`src/rtl/reduce_gate_pkg.sv`:
```
// Shared definitions for the pipelined reduction gate: mode encodings and
// elaboration-time helpers for sizing the radix tree.
package reduce_gate_pkg;

  typedef enum logic [1:0] {
    MODE_AND  = 2'b00,
    MODE_OR   = 2'b01,
    MODE_XOR  = 2'b10,
    MODE_NAND = 2'b11
  } mode_e;

  function automatic int clog2(input int value);
    int result;
    int rest;
    result = 0;
    rest   = value - 1;
    while (rest > 0) begin
      result++;
      rest = rest >> 1;
    end
    return result;
  endfunction

  // Width of the partial-result vector after k tree levels.
  function automatic int stage_width(input int n, input int radix, input int k);
    int w;
    w = n;
    for (int i = 0; i < k; i++) w = (w + radix - 1) / radix;
    return w;
  endfunction

  function automatic int nr_of_stages(input int n, input int radix);
    int w;
    int s;
    w = n;
    s = 0;
    while (w > 1) begin
      w = (w + radix - 1) / radix;
      s++;
    end
    return (s < 1) ? 1 : s;
  endfunction

  function automatic logic identity_bit(input mode_e mode);
    return (mode == MODE_AND) || (mode == MODE_NAND);
  endfunction

endpackage

```
`src/rtl/reduce_gate_stage.sv`:
```
// One registered level of radix-R reduction nodes; valid, mode and (with
// REDUCE_ONES_COUNT_EN) the partial population counts travel alongside.
module reduce_gate_stage
  import reduce_gate_pkg::*;
#(
  parameter int WIDTH   = 8,
  parameter int RADIX   = 4,
`ifdef REDUCE_ONES_COUNT_EN
  parameter int COUNT_W = 4,
`endif
  localparam int OUT_W  = (WIDTH + RADIX - 1) / RADIX
) (
  input  logic                     clk,
  input  logic                     rst_n,
  input  logic                     en,
  input  logic                     valid_in,
  input  mode_e                    mode_in,
  input  logic [WIDTH-1:0]         data_in,
`ifdef REDUCE_ONES_COUNT_EN
  input  logic [WIDTH*COUNT_W-1:0] count_in,
  output logic [OUT_W*COUNT_W-1:0] count_out,
`endif
  output logic                     valid_out,
  output mode_e                    mode_out,
  output logic [OUT_W-1:0]         data_out
);

  localparam int PAD_W = OUT_W * RADIX;

  logic [PAD_W-1:0] padded;
  logic [OUT_W-1:0] next_data;

  // Missing leaves take the identity element so they never change a group.
  always_comb begin
    padded              = {PAD_W{identity_bit(mode_in)}};
    padded[WIDTH-1:0]   = data_in;
    next_data           = '0;
    for (int g = 0; g < OUT_W; g++) begin
      case (mode_in)
        MODE_OR:  next_data[g] = |padded[g*RADIX +: RADIX];
        MODE_XOR: next_data[g] = ^padded[g*RADIX +: RADIX];
        default:  next_data[g] = &padded[g*RADIX +: RADIX];
      endcase
    end
  end

  always_ff @(posedge clk or negedge rst_n) begin
    if (!rst_n) begin
      valid_out <= 1'b0;
      mode_out  <= MODE_AND;
      data_out  <= '0;
    end else if (en) begin
      valid_out <= valid_in;
      mode_out  <= mode_in;
      data_out  <= next_data;
    end
  end

`ifdef REDUCE_ONES_COUNT_EN
  logic [PAD_W*COUNT_W-1:0] count_pad;
  logic [OUT_W*COUNT_W-1:0] next_count;

  always_comb begin
    count_pad                    = '0;
    count_pad[WIDTH*COUNT_W-1:0] = count_in;
    next_count                   = '0;
    for (int g = 0; g < OUT_W; g++) begin
      for (int j = 0; j < RADIX; j++) begin
        next_count[g*COUNT_W +: COUNT_W] = next_count[g*COUNT_W +: COUNT_W]
                                         + count_pad[(g*RADIX+j)*COUNT_W +: COUNT_W];
      end
    end
  end

  always_ff @(posedge clk or negedge rst_n) begin
    if (!rst_n) count_out <= '0;
    else if (en) count_out <= next_count;
  end
`endif

endmodule

```
`src/rtl/pipelined_reduce_gate.sv`:
```
// Pipelined N-input AND/OR/XOR/NAND reduction with a loadable bubble mask.
// Optional Ones_Count output is enabled by defining REDUCE_ONES_COUNT_EN.
module pipelined_reduce_gate
  import reduce_gate_pkg::*;
#(
  parameter int                      NR_OF_INPUTS = 8,
  parameter logic [NR_OF_INPUTS-1:0] BUBBLES_MASK = '0,
  parameter int                      RADIX        = 4
) (
  input  logic                    Clock,
  input  logic                    Reset_n,
  input  logic                    ClockEnable,
  input  logic [NR_OF_INPUTS-1:0] Inputs,
  input  logic                    Valid_In,
  input  logic [1:0]              Mode,
  input  logic                    Mask_Load,
  input  logic [NR_OF_INPUTS-1:0] Mask_Data,
  output logic [NR_OF_INPUTS-1:0] Mask,
  output logic                    Result,
`ifdef REDUCE_ONES_COUNT_EN
  output logic [clog2(NR_OF_INPUTS+1)-1:0] Ones_Count,
`endif
  output logic                    Valid_Out
);

  localparam int L = nr_of_stages(NR_OF_INPUTS, RADIX);
`ifdef REDUCE_ONES_COUNT_EN
  localparam int CW = clog2(NR_OF_INPUTS + 1);
`endif

  if (NR_OF_INPUTS < 2 || NR_OF_INPUTS > 64 || (RADIX != 2 && RADIX != 4)) begin : g_bad_params
    $error("pipelined_reduce_gate: NR_OF_INPUTS must be 2..64 and RADIX 2 or 4");
  end

  logic [NR_OF_INPUTS-1:0] masked;

  // A load takes effect at the edge, so the operand captured there still sees the old mask.
  always_ff @(posedge Clock or negedge Reset_n) begin
    if (!Reset_n) Mask <= BUBBLES_MASK;
    else if (ClockEnable && Mask_Load) Mask <= Mask_Data;
  end

  assign masked = Inputs ^ Mask;

  for (genvar k = 0; k < L; k++) begin : g_stage
    localparam int IN_W  = stage_width(NR_OF_INPUTS, RADIX, k);
    localparam int OUT_W = stage_width(NR_OF_INPUTS, RADIX, k + 1);

    logic [IN_W-1:0]  data_in;
    logic             valid_in;
    mode_e            mode_in;
    logic [OUT_W-1:0] data_out;
    logic             valid_out;
    mode_e            mode_out;
`ifdef REDUCE_ONES_COUNT_EN
    logic [IN_W*CW-1:0]  count_in;
    logic [OUT_W*CW-1:0] count_out;
`endif

    if (k == 0) begin : g_head
      assign data_in  = masked;
      assign valid_in = Valid_In;
      assign mode_in  = mode_e'(Mode);
`ifdef REDUCE_ONES_COUNT_EN
      for (genvar b = 0; b < IN_W; b++) begin : g_leaf
        assign count_in[b*CW +: CW] = CW'(masked[b]);
      end
`endif
    end else begin : g_link
      assign data_in  = g_stage[k-1].data_out;
      assign valid_in = g_stage[k-1].valid_out;
      assign mode_in  = g_stage[k-1].mode_out;
`ifdef REDUCE_ONES_COUNT_EN
      assign count_in = g_stage[k-1].count_out;
`endif
    end

    reduce_gate_stage #(
      .WIDTH   (IN_W),
`ifdef REDUCE_ONES_COUNT_EN
      .COUNT_W (CW),
`endif
      .RADIX   (RADIX)
    ) u_stage (
      .clk       (Clock),
      .rst_n     (Reset_n),
      .en        (ClockEnable),
      .valid_in  (valid_in),
      .mode_in   (mode_in),
      .data_in   (data_in),
`ifdef REDUCE_ONES_COUNT_EN
      .count_in  (count_in),
      .count_out (count_out),
`endif
      .valid_out (valid_out),
      .mode_out  (mode_out),
      .data_out  (data_out)
    );
  end

  logic  final_data;
  logic  final_valid;
  mode_e final_mode;

  assign final_data  = g_stage[L-1].data_out[0];
  assign final_valid = g_stage[L-1].valid_out;
  assign final_mode  = g_stage[L-1].mode_out;

  // NAND rides the tree as AND; only here does it get its inversion.
  always_ff @(posedge Clock or negedge Reset_n) begin
    if (!Reset_n) begin
      Result    <= 1'b0;
      Valid_Out <= 1'b0;
    end else if (ClockEnable) begin
      Valid_Out <= final_valid;
      if (final_valid) Result <= (final_mode == MODE_NAND) ? ~final_data : final_data;
    end
  end

`ifdef REDUCE_ONES_COUNT_EN
  always_ff @(posedge Clock or negedge Reset_n) begin
    if (!Reset_n) Ones_Count <= '0;
    else if (ClockEnable && final_valid) Ones_Count <= g_stage[L-1].count_out;
  end
`endif

endmodule

```
`config.mk`:
```
export PLATFORM = asap7
export DESIGN_NAME = pipelined_reduce_gate
export DESIGN_NICKNAME = d
export VERILOG_FILES = /design/src/rtl/reduce_gate_pkg.sv /design/src/rtl/reduce_gate_stage.sv /design/src/rtl/pipelined_reduce_gate.sv
export SDC_FILE = /design/constraint.sdc
export NUM_CORES = 1
export LEC_CHECK = 0
export ABC_CLOCK_PERIOD_IN_PS = 268
export BUFFER_PORTS_ARGS = -buffer_cell BUFx2_ASAP7_75t_R
export CAP_MARGIN = 10
export CORE_AREA = 3 3 8.6 8.8
export CORNER = TC
export DETAILED_ROUTE_END_ITERATION = 6
export DIE_AREA = 0 0 11.6 11.8
export GPL_TIMING_DRIVEN = 0
export PLACE_DENSITY = 0.9
export SYNTH_ARGS = -nofsm -noshare
export SYNTH_HDL_FRONTEND = slang
export SYNTH_SLANG_ARGS = --single-unit
```
`constraint.sdc`:
```
# times in ps, capacitances in fF
create_clock -name Clock -period 268 [get_ports Clock]
set_input_delay 53.6 -clock Clock [delete_from_list [all_inputs] [get_ports Clock]]
set_output_delay 53.6 -clock Clock [all_outputs]
set_load 1 [all_outputs]
```
Yosys cells after proc, flatten, opt, wreduce, memory -nomap -nowiden
Cells that the tools add are included.
- input port bits: 23
- word-level logic and storage cells: 34
- bits in registers: 19
- output and inout port bits: 10
- reduce and logical (&&, ||, !) cells: 13
- bitwise logic cells: 2
- equal/unequal tests: 6
- multiplexer cells: 4
- operators with widths (operator ; count):
    XOR reduction 4 bit ; 3
    == test 2 bit (second input constant) ; 4
    AND reduction 4 bit ; 2
    OR reduction 4 bit ; 2
    bitwise XOR 8 bit ; 1
    one-hot mux 1 bit (2 select lines) ; 3
    == test 2 x 1 -> 1 bit (second input constant) ; 2
    AND reduction 3 bit ; 1
    OR reduction 3 bit ; 1
    zero test 2 bit ; 1
    AND reduction 2 bit ; 1
    logical AND 1 bit ; 1
    logical OR 1 bit ; 1
    2-to-1 mux 1 bit ; 1
    NOT 1 bit ; 1

Longest topological paths before layout
Gate-level depths: netlist of the first run.
- depth in word-level cells: 4
- depth in mapped cells: 5
- mapped depth without buffers: 5

Cells and area by module
Synthesis of the first run repeated with hierarchy kept, for this count alone.
- cell total of the unflattened synthesis: 116
- area total of the unflattened synthesis: 16.373 sq um
- by module, submodules not included (module ; seq. area each (sq um) ; cells an instance ; times used ; area each (sq um)):
    pipelined_reduce_gate ; 3.791 ; 54 ; 1 ; 8.150
    reduce_gate_stage (g_stage[0].u_stage) ; 1.895 ; 39 ; 1 ; 5.234
    reduce_gate_stage (g_stage[1].u_stage) ; 1.516 ; 23 ; 1 ; 2.989

Least setup slack after synthesis of the first run
No wires, ideal clock.
- path type: register -> register
- start: register Mask[6]
- end: register g_stage[0].u_stage.data_out[1]
- path buffers: 0
- arrival time: 188.6 ps
- slack: 60.6 ps
- cell stages (with the launch flop): 6
- clock period less this slack: 207.4 ps
- setup time: 18.8 ps
- required time: 249.2 ps
- cell sequence: DFFASRHQNx1 > XNOR2x1 > XOR2x1 > XNOR2x1 > AND3x1 > OA21x2
- word-level cells in the longest chain between the ends: 3
- elaborated cells between the ends (all ways): 5
- classes of those cells: mux: 1; bitwise: 1; reduce/logical: 3
- ends and longest elaborated chain (item ; line ; source):
    start, declared ; pipelined_reduce_gate.sv:18 ; output logic [NR_OF_INPUTS-1:0] Mask,
    start signal, assigned ; pipelined_reduce_gate.sv:40 ; else if (ClockEnable && Mask_Load) Mask <= Mask_Data;
    bitwise XOR 8 bit * ; pipelined_reduce_gate.sv:43 ; assign masked = Inputs ^ Mask;
    AND reduction 4 bit (tied with other cells) ; reduce_gate_stage.sv:42 ; default: next_data[g] = &padded[g*RADIX +: RADIX];
    one-hot mux 1 bit (2 select lines) * ; reduce_gate_stage.sv:39 ; case (mode_in)
    end signal, assigned ; reduce_gate_stage.sv:55 ; data_out <= next_data;
    end, declared ; reduce_gate_stage.sv:25 ; output logic [OUT_W-1:0] data_out
Every way passes the cells marked *; elsewhere a longest branch is shown, timed or not.
A chain may end at the register's enable or synchronous reset.

Final worst setup path of the first run
- start: register Mask[0]
- end: register g_stage[0].u_stage.data_out[0]
The elaborated chain is that of the path after synthesis.

==> results of run 1 <==
==> kinds of logic (layout without fill, tap and decap cells) <==
family / after synthesis / count (layout) / synth area share, %
AO/OA/AOI/OAI: 24 / 24 / 15.1
buffers and inverters: 18 / 53 / 5.47
other: 1 / 19 / 0.274
AND/OR/NAND/NOR: 31 / 31 / 17.8
XOR/XNOR: 15 / 15 / 16.3
flip-flops: 19 / 19 / 45.1
==> state kept, by name, indices dropped and copies added, names as in the netlist <==
register,count
Mask,8
Result,1
Valid_Out,1
g_stage.u_stage.data_out,3
g_stage.u_stage.mode_out,4
g_stage.u_stage.valid_out,2
==> through the flow <==
stage               utilization, %  cells
detailed placement            67.2    197
global route                  68.6    201
CTS                           68.6    201
floorplan                        -    126
global placement              67.2    197
finish                        68.6    201
==> power breakdown <==
part           leakage, nW  switching, mW  internal [mW]
clock                0.512         0.0263         0.0272
combinational         8.54         0.0395         0.0437
sequential            3.32         0.0116         0.0830
==> placed cells by master (no fill, tap or decap), drive strengths merged <==
master	Yosys	final
AND4	4	4
NAND2	8	8
OA21	5	5
NOR2	3	3
TIEHI	1	19
AND3	10	10
INV	15	15
OR4	3	3
AO221	2	2
DFFASRHQN	19	19
AO21	14	14
OR3	1	1
OAI22	1	1
OAI21	1	1
BUF	3	38
XNOR2	13	13
AND2	2	2
XOR2	2	2
AOI21	1	1
==> routing by layer <==
metal	track usage, %	vias to the layer above
M1	-	424
M2	4.15	584
M3	5.42	81
M4	3.83	20
M5	2.39	0
M6	0	0
M7	0	-
==> worst max-delay path, stage by stage, from the launching register on <==
cell and delay [ps]:
DFFASRHQNx1 72, XNOR2x1 34, XNOR2x1 31, XNOR2x1 24, AND3x1 26, OA21x2 22
==> final timing paths <==
check / end / slack (ps) / depth (start not counted)
max in group asynchronous: Mask[6]$_DFFE_PN0P_ / 234 / 1
max reg2reg: g_stage[0].u_stage.data_out[0]$_DFFE_PN0P_ / 49 / 5
min: g_stage[1].u_stage.mode_out[1]$_DFFE_PN0P_ / 9 / 1
min reg2reg: g_stage[1].u_stage.mode_out[1]$_DFFE_PN0P_ / 62 / 1
max: g_stage[0].u_stage.data_out[0]$_DFFE_PN0P_ / 49 / 5
min in group Clock: g_stage[0].u_stage.valid_out$_DFFE_PN0P_ / 20 / 2
==> final cells by class <==
class	instances	area (um^2)	share of cell area [%]
timing repair buffer	31	2.26	11.0
tie	19	0.831	4.03
tap	40	1.17	5.66
sequential	19	7.20	34.9
clock buffer	4	0.423	2.05
inverter	15	0.656	3.18
multi-input combinational	70	7.86	38.1
buffer	3	0.219	1.06
==> reports/results.tsv, run 1 <==
stage	metric	value	unit
sta	setup_viol	0	
route	routed_wl	345	um
sta	fin_tns_setup	0	ps
sta	setup_ws	48.6	ps
yosys	postSynthAreaPerCell	0.148	um^2
cts	clk_latency	47	ps
setup_path	path_class	flip-flop to flip-flop	
yosys	yosys-top-cells-area	DFFASRHQNx1 45%, XNOR2x1 13%, AO21x1 7.7%	
placed_design	place_hpwl	297	um
grt	overflow	0	
cts	postCtsSetupBuffers	0	
grt	grt_pass1_vias	1135	
yosys	syn_inst	108	
grt	grt_max_degree	20	
grt	grt_pass1_wl	534	um
yosys	yosysTopAreaCell	DFFASRHQNx1	
floorplan	initial_core_util	53.2	%
yosys	ys_seq_elements	19	
floorplan	io_pins	33	
yosys	ys_top_cells_by_count	19 x DFFASRHQNx1, 15 x INVx1, 14 x AO21x1, 12 x XNOR2x1, 10 x AND3x1	
route	firstDrtPassIters	3	
yosys	synth_top_flop_cell	DFFASRHQNx1	
placed_design	preCtsSetupSlack	50.4	ps
sta	slew_viol_final	0	
cells_and_area	finalNetCount	185	
setup_path	required	303	ps
floorplan	dieArea	137	um^2
cts	cts_inserted_buffers	3	
route	top_layer	M5	
sta	finClkSkew	4.08	ps
power	ir_worst_vdd	5.69	mV
cells_and_area	syn2layout_area_growth	29.0	%
route	drtIter0Drc	29	
route	ant_nets	0	
route	routedLengthm2	85	um
yosys	synth_warnings	1	
cts	ctsResizeCount	0	
setup_path	cp-start-kind	flip-flop	
placed_design	io_buffer_count	31	
yosys	yosysMostFrequentCell	DFFASRHQNx1	
sta	final-hold-violation-count	0	
sta	fmax	4560	MHz
power	leakagePower	12.4	nW
setup_path	cp_max_fo	3	
floorplan	core_area	30.0	um^2
sta	rsz0062_at_grt	false	
power	power.density	11200	nW/um^2
yosys	yosysTopAreaCellShare	45.1	%
yosys	synth-seq-area-share	45.1	%
placed_design	place_congestion	0.532	
cts	cts_tree	built	
route	drcViolationCount	0	
worst_hold_path	hold_class	input pin to async pin	
sta	finalCritPeriodShare	81.9	%
cells_and_area	nFillCells	159	
cells_and_area	antennaDiodeCount	0	
cts	cts_sinks	19	
sta	worst_pin_slew	81.4	ps
cts	clockBufferDepth	2	
sta	worst_slew_margin_rel	74.6	%
cts	clk_pin_slew	34	ps
setup_path	reg2reg_from	Mask[0]$_DFFE_PN0P_	
cts	cts_max_level	1	
cts	ctsHoldBuffers	0	
run	drv_cap	0	
run_status	status	completed	
yosys	synthArstFlopShare	100	%
route	dr_wl_m4	86	um
power	total_power	0.231	mW
floorplan	rows	20	
route	via_per_inst	5.52	
setup_path	crit_start	Mask[0]$_DFFE_PN0P_	
cts	cts_root_buf	BUFx2	
route	wl_per_cell	1.72	um
yosys	syn-cell-area	16.0	um^2
placed_design	place_area	20.2	um^2
setup_path	arrival	255	ps
sta	holdWs	9.05	ps
floorplan	die_w	11.6	um
sta	min_period	219	ps
cells_and_area	design_area	20.6	um^2
route	wl_m3	136	um
floorplan	die_h	11.8	um
route	vias	1109	
cells_and_area	drive_gt1_share	29.8	%
setup_path	worstSetupEndpointType	flip-flop	
yosys	ys_types	21	
grt	track_usage	3.12	%
(Power assumes the default switching activity.)
==> run 2, diff against run 1 <==
--- a/config.mk
+++ b/config.mk
@@ -5,15 +5,15 @@
 export SDC_FILE = /design/constraint.sdc
 export NUM_CORES = 1
 export LEC_CHECK = 0
-export ABC_CLOCK_PERIOD_IN_PS = 268
+export ABC_CLOCK_PERIOD_IN_PS = 190
 export BUFFER_PORTS_ARGS = -buffer_cell BUFx2_ASAP7_75t_R
 export CAP_MARGIN = 10
-export CORE_AREA = 3 3 8.6 8.8
+export CORE_AREA = 3 3 8.9 9.1
 export CORNER = TC
 export DETAILED_ROUTE_END_ITERATION = 6
-export DIE_AREA = 0 0 11.6 11.8
+export DIE_AREA = 0 0 11.9 12.1
 export GPL_TIMING_DRIVEN = 0
-export PLACE_DENSITY = 0.9
+export PLACE_DENSITY = 0.86
 export SYNTH_ARGS = -nofsm -noshare
 export SYNTH_HDL_FRONTEND = slang
 export SYNTH_SLANG_ARGS = --single-unit
==> constraint.sdc (replaced) <==
# times in ps, capacitances in fF
create_clock -name Clock -period 190 [get_ports Clock]
set_input_delay 38 -clock Clock [delete_from_list [all_inputs] [get_ports Clock]]
set_output_delay 38 -clock Clock [all_outputs]
set_load 1 [all_outputs]
==> reports/results.tsv, run 2 (same netlist as run 1, synthesis figures left out) <==
stage	metric	value	unit	change
placed_design	preCtsSetupSlack	-23.8	ps	-74.2 ps
cells_and_area	final_cell_mix	31 x BUFx2, 19 x DFFASRHQNx1, 19 x TIEHIx1		
floorplan	die_h	12.1	um	+2.5%
power	ir_worst_vdd	10.7	mV	+88%
route	ant_nets	0		unchanged
grt	grt_pass1_wl	532	um	-0.37%
grt	track_usage	2.93	%	-0.19 points
sta	rsz0062_at_grt	true		
setup_path	arrival	249	ps	-6 ps
setup_path	path_cells	XNOR2x1 -> XOR2x1 -> XNOR2x1 -> AND3x1 -> OA21x2		
grt	m3_usage	4.87	%	-0.55 points
sta	worst_pin_slew	80.6	ps	-0.793 ps
sta	fmax	4650	MHz	+2.1%
route	vias	1136		+2.4%
sta	worst_slew_margin_rel	74.8	%	+0.25 points
power	leakagePower	12.8	nW	+3.5%
placed_design	io_buffer_count	31		unchanged
cells_and_area	drive_gt1_share	31.5	%	+1.7 points
cells_and_area	syn2layout_area_growth	31.4	%	
sta	setup_ws	-25.0	ps	-73.6 ps
sta	fin_tns_setup	-106	ps	-106 ps
worst_hold_path	min_from	Valid_In		
setup_path	required	224	ps	-79 ps
run	drv_cap	0		unchanged
sta	setup_viol	10		+10
setup_path	cp_max_fo	3		unchanged
cts	clk_pin_slew	32	ps	-2 ps
route	drcViolationCount	0		unchanged
sta	holdWs	6.79	ps	-2.26 ps
cts	cts_inserted_buffers	3		unchanged
floorplan	dieArea	144	um^2	+5.2%
cells_and_area	largestRegisters	Mask (8), g_stage.u_stage.mode_out (4), g_stage.u_stage.data_out (3)		
sta	finalCritPeriodShare	113	%	+31 points
cts	clk_latency	46	ps	about the same
cells_and_area	largest_reg_flops	8		unchanged
cells_and_area	final_common_cell	BUFx2		
route	drtIter0Drc	36		+24%
worst_hold_path	hold_class	input pin to flip-flop		
grt	grt_max_degree	20		unchanged
cts	cts_tree	built		
setup_path	reg2reg_from	Mask[6]$_DFFE_PN0P_		
setup_path	r2r_cells	5		unchanged
run_status	status	finished, violations left		
grt	top_usage_layer	M3		
grt	grtUsagem4	4.10	%	+0.27 points
placed_design	place_hpwl	287	um	-3.3%
cells_and_area	final_core_util	63.5	%	-5.1 points
sta	slew_viol_final	0		unchanged
setup_path	crit_start	Mask[6]$_DFFE_PN0P_		
sta	finClkSkew	3.41	ps	-0.674 ps
setup_path	worstSetupEndpointType	flip-flop		
floorplan	die_w	11.9	um	+2.6%
floorplan	io_pins	33		unchanged
floorplan	initial_core_util	48.3	%	-4.9 points
power	power.density	15000	nW/um^2	+34%
setup_path	cp-start-kind	flip-flop		
route	routed_wl	346	um	+0.29%
worst_hold_path	hold_depth	2		
setup_path	slowest_stage	DFFASRHQNx1		
run_status	violations	setup timing		
sta	final-hold-violation-count	0		unchanged
route	via_per_inst	5.49		-0.53%
floorplan	rows	21		+5.0%
setup_path	max_stage_delay	71	ps	about the same
cts	cts_max_level	1		unchanged
cells_and_area	antennaDiodeCount	0		unchanged
placed_design	place_congestion	0.508		-4.6%
cts	cts_root_buf	BUFx2		
sta	min_period	215	ps	-4.45 ps
cells_and_area	finalNetCount	189		+2.2%
route	firstDrtPassIters	2		-1
grt	grt_use_m2	4.39	%	+0.24 points
cells_and_area	regMostFlops	Mask		
grt	grt_pass1_vias	1143		+0.70%
grt	overflow	0		unchanged
floorplan	core_area	33.1	um^2	+10%
setup_path	cp_common_cell	XNOR2x1		
cts	cts_sinks	19		unchanged
setup_path	path_class	flip-flop to flip-flop		
cts	clockBufferDepth	2		unchanged
route	wl_per_cell	1.67	um	-2.6%
## run 2: changes by cell type in the layout (fill, tap and decap cells not counted), sizes merged
cell,delta
BUF,+4
## run 2: where the power goes
group          total (mW)  leakage [nW]  switching [mW]  internal, mW
registers           0.133          3.32          0.0161         0.117
clock network      0.0576         0.273          0.0361        0.0215
logic               0.125          9.21          0.0566        0.0681
total               0.315          12.8           0.109         0.207
## run 2: final timing paths
kind | end | slack (ps)
max | g_stage[0].u_stage.data_out[1]$_DFFE_PN0P_ | -25
min | g_stage[0].u_stage.valid_out$_DFFE_PN0P_ | 7
max reg2reg | g_stage[0].u_stage.data_out[1]$_DFFE_PN0P_ | -25
min reg2reg | g_stage[1].u_stage.mode_out[1]$_DFFE_PN0P_ | 63
max in group asynchronous | Mask[0]$_DFFE_PN0P_ | 156
min in group asynchronous | Valid_Out$_DFFE_PN0P_ | 10
## run 2: what timing repair did
action | 4_1_cts | 5_1_grt
setup buffers | 0 | 3
hold buffers | 1 | 0
endpoints found under the setup margin | 10 | 11
hold endpoints to repair | 19 | 0
gates resized for setup | 8 | 0
## run 2: critical path: cells and delay by family (launching register included)
kind | cells | cell delay, ps
xor gates and xnor gates | 3 | 85
DFF | 1 | 71
and+or+nand+nor | 1 | 25
AOI/OAI and AO/OA | 1 | 21
## run 2: through the flow
stage	instance area, um^2	total power [mW]	instances
4_1_cts	20.7	0.312	204
3_3_place_gp	20.3	0.251	199
5_1_grt	21.0	0.327	207
6_report	21.0	0.315	207
2_1_floorplan	16.8	0.224	126
3_5_place_dp	20.3	0.254	199
## run 2: final cells by class
class / count / area [um^2]
fillers: 184 / 12.1
multi-input cells: 70 / 7.86
flip-flops and latches: 19 / 7.20
repair buffers: 35 / 2.71
well taps: 42 / 1.22
tie cells: 19 / 0.831
inverters: 15 / 0.656
clock buffers: 4 / 0.292
plain buffers: 3 / 0.219
## run 2: per-layer routing
metal  vias to the layer above  wire length [um]
M6                           0                 0
M3                          76               143
M7                           -                 0
M5                           0                24
M4                          13                92
M2                         612                86
M1                         435                 -
==> run 3, diff against run 2 <==
--- a/config.mk
+++ b/config.mk
@@ -5,15 +5,18 @@
 export SDC_FILE = /design/constraint.sdc
 export NUM_CORES = 1
 export LEC_CHECK = 0
+export ABC_AREA = 1
 export ABC_CLOCK_PERIOD_IN_PS = 190
 export BUFFER_PORTS_ARGS = -buffer_cell BUFx2_ASAP7_75t_R
 export CAP_MARGIN = 10
-export CORE_AREA = 3 3 8.9 9.1
+export CORE_AREA = 3 3 9.2 9.4
 export CORNER = TC
 export DETAILED_ROUTE_END_ITERATION = 6
-export DIE_AREA = 0 0 11.9 12.1
+export DIE_AREA = 0 0 12.2 12.4
 export GPL_TIMING_DRIVEN = 0
-export PLACE_DENSITY = 0.86
+export PLACE_DENSITY = 0.87
 export SYNTH_ARGS = -nofsm -noshare
 export SYNTH_HDL_FRONTEND = slang
+export SYNTH_HIERARCHICAL = 1
+export SYNTH_MINIMUM_KEEP_SIZE = 0
 export SYNTH_SLANG_ARGS = --single-unit
==> reports/results.tsv, run 3 <==
stage	metric	value	unit	change
route	routedLengthm2	89	um	+3.5%
cells_and_area	nFillCells	181		-1.6%
grt	grt_pass1_wl	554	um	+4.1%
sta	holdWs	4.74	ps	-2.05 ps
sta	final-hold-violation-count	0		unchanged
route	firstDrtPassIters	3		+1
placed_design	place_congestion	0.516		+1.5%
yosys	synth-seq-area-share	39.8	%	-5.3 points
cts	clk_latency	46	ps	about the same
cells_and_area	finalNetCount	220		+16%
placed_design	place_hpwl	306	um	+6.4%
sta	finClkSkew	3.40	ps	-0.00337 ps
cells_and_area	register_area	7.20	um^2	unchanged
run_status	status	finished, violations left		
route	drcViolationCount	0		unchanged
run	drv_cap	0		unchanged
grt	grt_max_degree	20		unchanged
yosys	ys_seq_elements	19		unchanged
cells_and_area	antennaDiodeCount	0		unchanged
grt	grt_pass1_vias	1290		+13%
floorplan	initial_core_util	49.5	%	+1.2 points
run_status	violations	setup timing		
setup_path	path_class	flip-flop to flip-flop		
route	wl_m3	156	um	+9.1%
power	ir_worst_vdd	5.06	mV	-53%
cts	cts_root_buf	BUFx2		
sta	rsz0062_at_grt	true		
yosys	yosys-top-cells-area	DFFASRHQNx1 40%, NOR2x1 12%, XNOR2x2 7.1%		
route	via_per_inst	4.92		-10%
route	wl_per_cell	1.47	um	-12%
cts	cts_inserted_buffers	3		unchanged
worst_hold_path	hold_class	input pin to flip-flop		
cells_and_area	final_cell_mix	28 x BUFx2, 24 x NOR2x1, 21 x INVx1		
yosys	yosysTopAreaCell	DFFASRHQNx1		
setup_path	r2r_slack	-12	ps	+13 ps
yosys	synthArstFlopShare	100	%	unchanged
yosys	syn_inst	134		+24%
route	drtIter0Drc	10		-72%
sta	setup_viol	9		-1
placed_design	io_buffer_count	32		+3.2%
sta	worst_slew_margin_rel	74.3	%	-0.56 points
floorplan	die_h	12.4	um	+2.5%
sta	finalCritPeriodShare	107	%	-6.6 points
yosys	yosysTopAreaCellShare	39.8	%	-5.3 points
cts	cts_max_level	1		unchanged
setup_path	worstSetupEndpointType	flip-flop		
cts	clockBufferDepth	2		unchanged
cells_and_area	multi_input_area	9.19	um^2	+17%
floorplan	dieArea	151	um^2	+5.1%
yosys	syn-cell-area	18.1	um^2	+13%
floorplan	io_pins	33		unchanged
floorplan	die_w	12.2	um	+2.5%
sta	min_period	202	ps	-12.5 ps
sta	fmax	4940	MHz	+6.2%
cells_and_area	largest_reg_flops	8		unchanged
cells_and_area	syn2layout_area_growth	31.6	%	
sta	slew_viol_final	0		unchanged
power	power.density	15500	nW/um^2	+3.2%
setup_path	arrival	235	ps	-14 ps
sta	setup_ws	-12.5	ps	+12.5 ps
setup_path	cp_max_fo	3		unchanged
yosys	synth_top_flop_cell	DFFASRHQNx1		
setup_path	required	222	ps	-2 ps
power	leakagePower	15.4	nW	+21%
yosys	synth_warnings	34		+33
route	vias	1181		+4.0%
route	ant_nets	0		unchanged
floorplan	rows	22		+4.8%
sta	worst_pin_slew	82.4	ps	+1.80 ps
grt	track_usage	2.90	%	-0.032 points
yosys	ys_top_cells_by_count	24 x NOR2x1, 21 x INVx1, 19 x DFFASRHQNx1, 13 x AO21x1		
cells_and_area	final_common_cell	BUFx2		
yosys	yosysMostFrequentCell	NOR2x1		
setup_path	cp-start-kind	flip-flop		
cells_and_area	regMostFlops	Mask		
route	routed_wl	353	um	+2.0%
route	dr_wl_m4	82	um	-11%
yosys	postSynthAreaPerCell	0.135	um^2	-8.7%
cells_and_area	drive_gt1_share	36.2	%	+4.7 points
cells_and_area	final_core_util	65.2	%	+1.7 points
cells_and_area	largestRegisters	Mask (8), g_stage.u_stage/mode_out (4), g_stage.u_stage/data_out (3)		
yosys	ys_types	21		unchanged
cts	clk_pin_slew	34	ps	+2 ps
cts	cts_sinks	19		unchanged
cts	cts_tree	built		
grt	overflow	0		unchanged
floorplan	core_area	36.6	um^2	+11%
==> run 3: cell count changes after synthesis, sizes merged, moves of 5 or more <==
cell | before | now
AOI21 | 1 | 9
AND3 | 10 | 0
OA21 | 5 | 0
INV | 15 | 24
NOR2 | 3 | 24
==> run 3: cell type report <==
class / instances / share of cell area, %
buffer: 3 / 2.08
sequential: 19 / 30.2
inverter: 24 / 4.59
tap: 44 / 5.39
multi-input combinational: 85 / 38.6
tie: 19 / 3.49
timing repair buffer: 42 / 13.9
clock buffer: 4 / 1.77
==> run 3: final timing paths <==
kind / cells past startpoint / from / end
setup / recovery: 6 / Mask[5]$_DFFE_PN0P_ / g_stage[0].u_stage/data_out[1]$_DFFE_PN0P_
hold / removal: 2 / Valid_In / g_stage[0].u_stage/valid_out$_DFFE_PN0P_
setup reg to reg: 6 / Mask[5]$_DFFE_PN0P_ / g_stage[0].u_stage/data_out[1]$_DFFE_PN0P_
hold reg to reg: 2 / Valid_Out$_DFFE_PN0P_ / Valid_Out$_DFFE_PN0P_
max in group asynchronous: 2 / Reset_n / Mask[6]$_DFFE_PN0P_
min in group asynchronous: 2 / Reset_n / g_stage[1].u_stage/data_out$_DFFE_PN0P_
==> run 3: logic make-up after synthesis <==
family	after synthesis	synth area share [%]
buf+inv	27	8.78
compound gates	26	14.5
xor+xnor	15	13.8
other cells	3	0.725
simple gates	44	22.4
flops	19	39.8
==> run 3: where the power goes <==
group / total (mW) / switching (mW) / internal, mW
registers: 0.129 / 0.0118 / 0.117
logic: 0.164 / 0.0804 / 0.0840
clock network: 0.0762 / 0.0379 / 0.0383
total: 0.369 / 0.130 / 0.239
==> run 3: worst max-delay path: stages, from the launching register on <==
cell         delay [ps]
DFFASRHQNx1          74
XNOR2x2              42
NOR2x1               14
AND2x2               21
OAI21x1              13
NOR2x1               13
AOI21x1              13
==> run 3: metrics by stage <==
step                      instances  cell area [um^2]  setup slack [ps]  setup TNS (ps)  power [mW]
after floorplan                 150              18.8             -8.47           -15.1       0.249
after global placement          226              22.4             -13.3           -23.7       0.277
after detailed placement        226              22.4             -17.7           -33.4       0.282
after CTS                       236              23.5             -13.7           -59.2       0.365
after global routing            240              23.8             -19.3            -108       0.383
final                           240              23.8             -12.5           -47.6       0.369
==> run 3: metal layers <==
metal	vias up	global-route usage [%]	part of all wire (%)
M7	-	0	0
M1	494	-	-
M5	0	1.43	6.8
M2	625	3.77	25
M6	0	0	0
M4	11	3.84	23
M3	51	5.48	44
==> run 3: timing repair <==
action	in CTS	in global routing
endpoints found under the hold margin	19	0
resized for setup	8	0
setup buffers	5	4
hold buffers	1	0
pin swaps	14	5
setup endpoints to repair	10	11
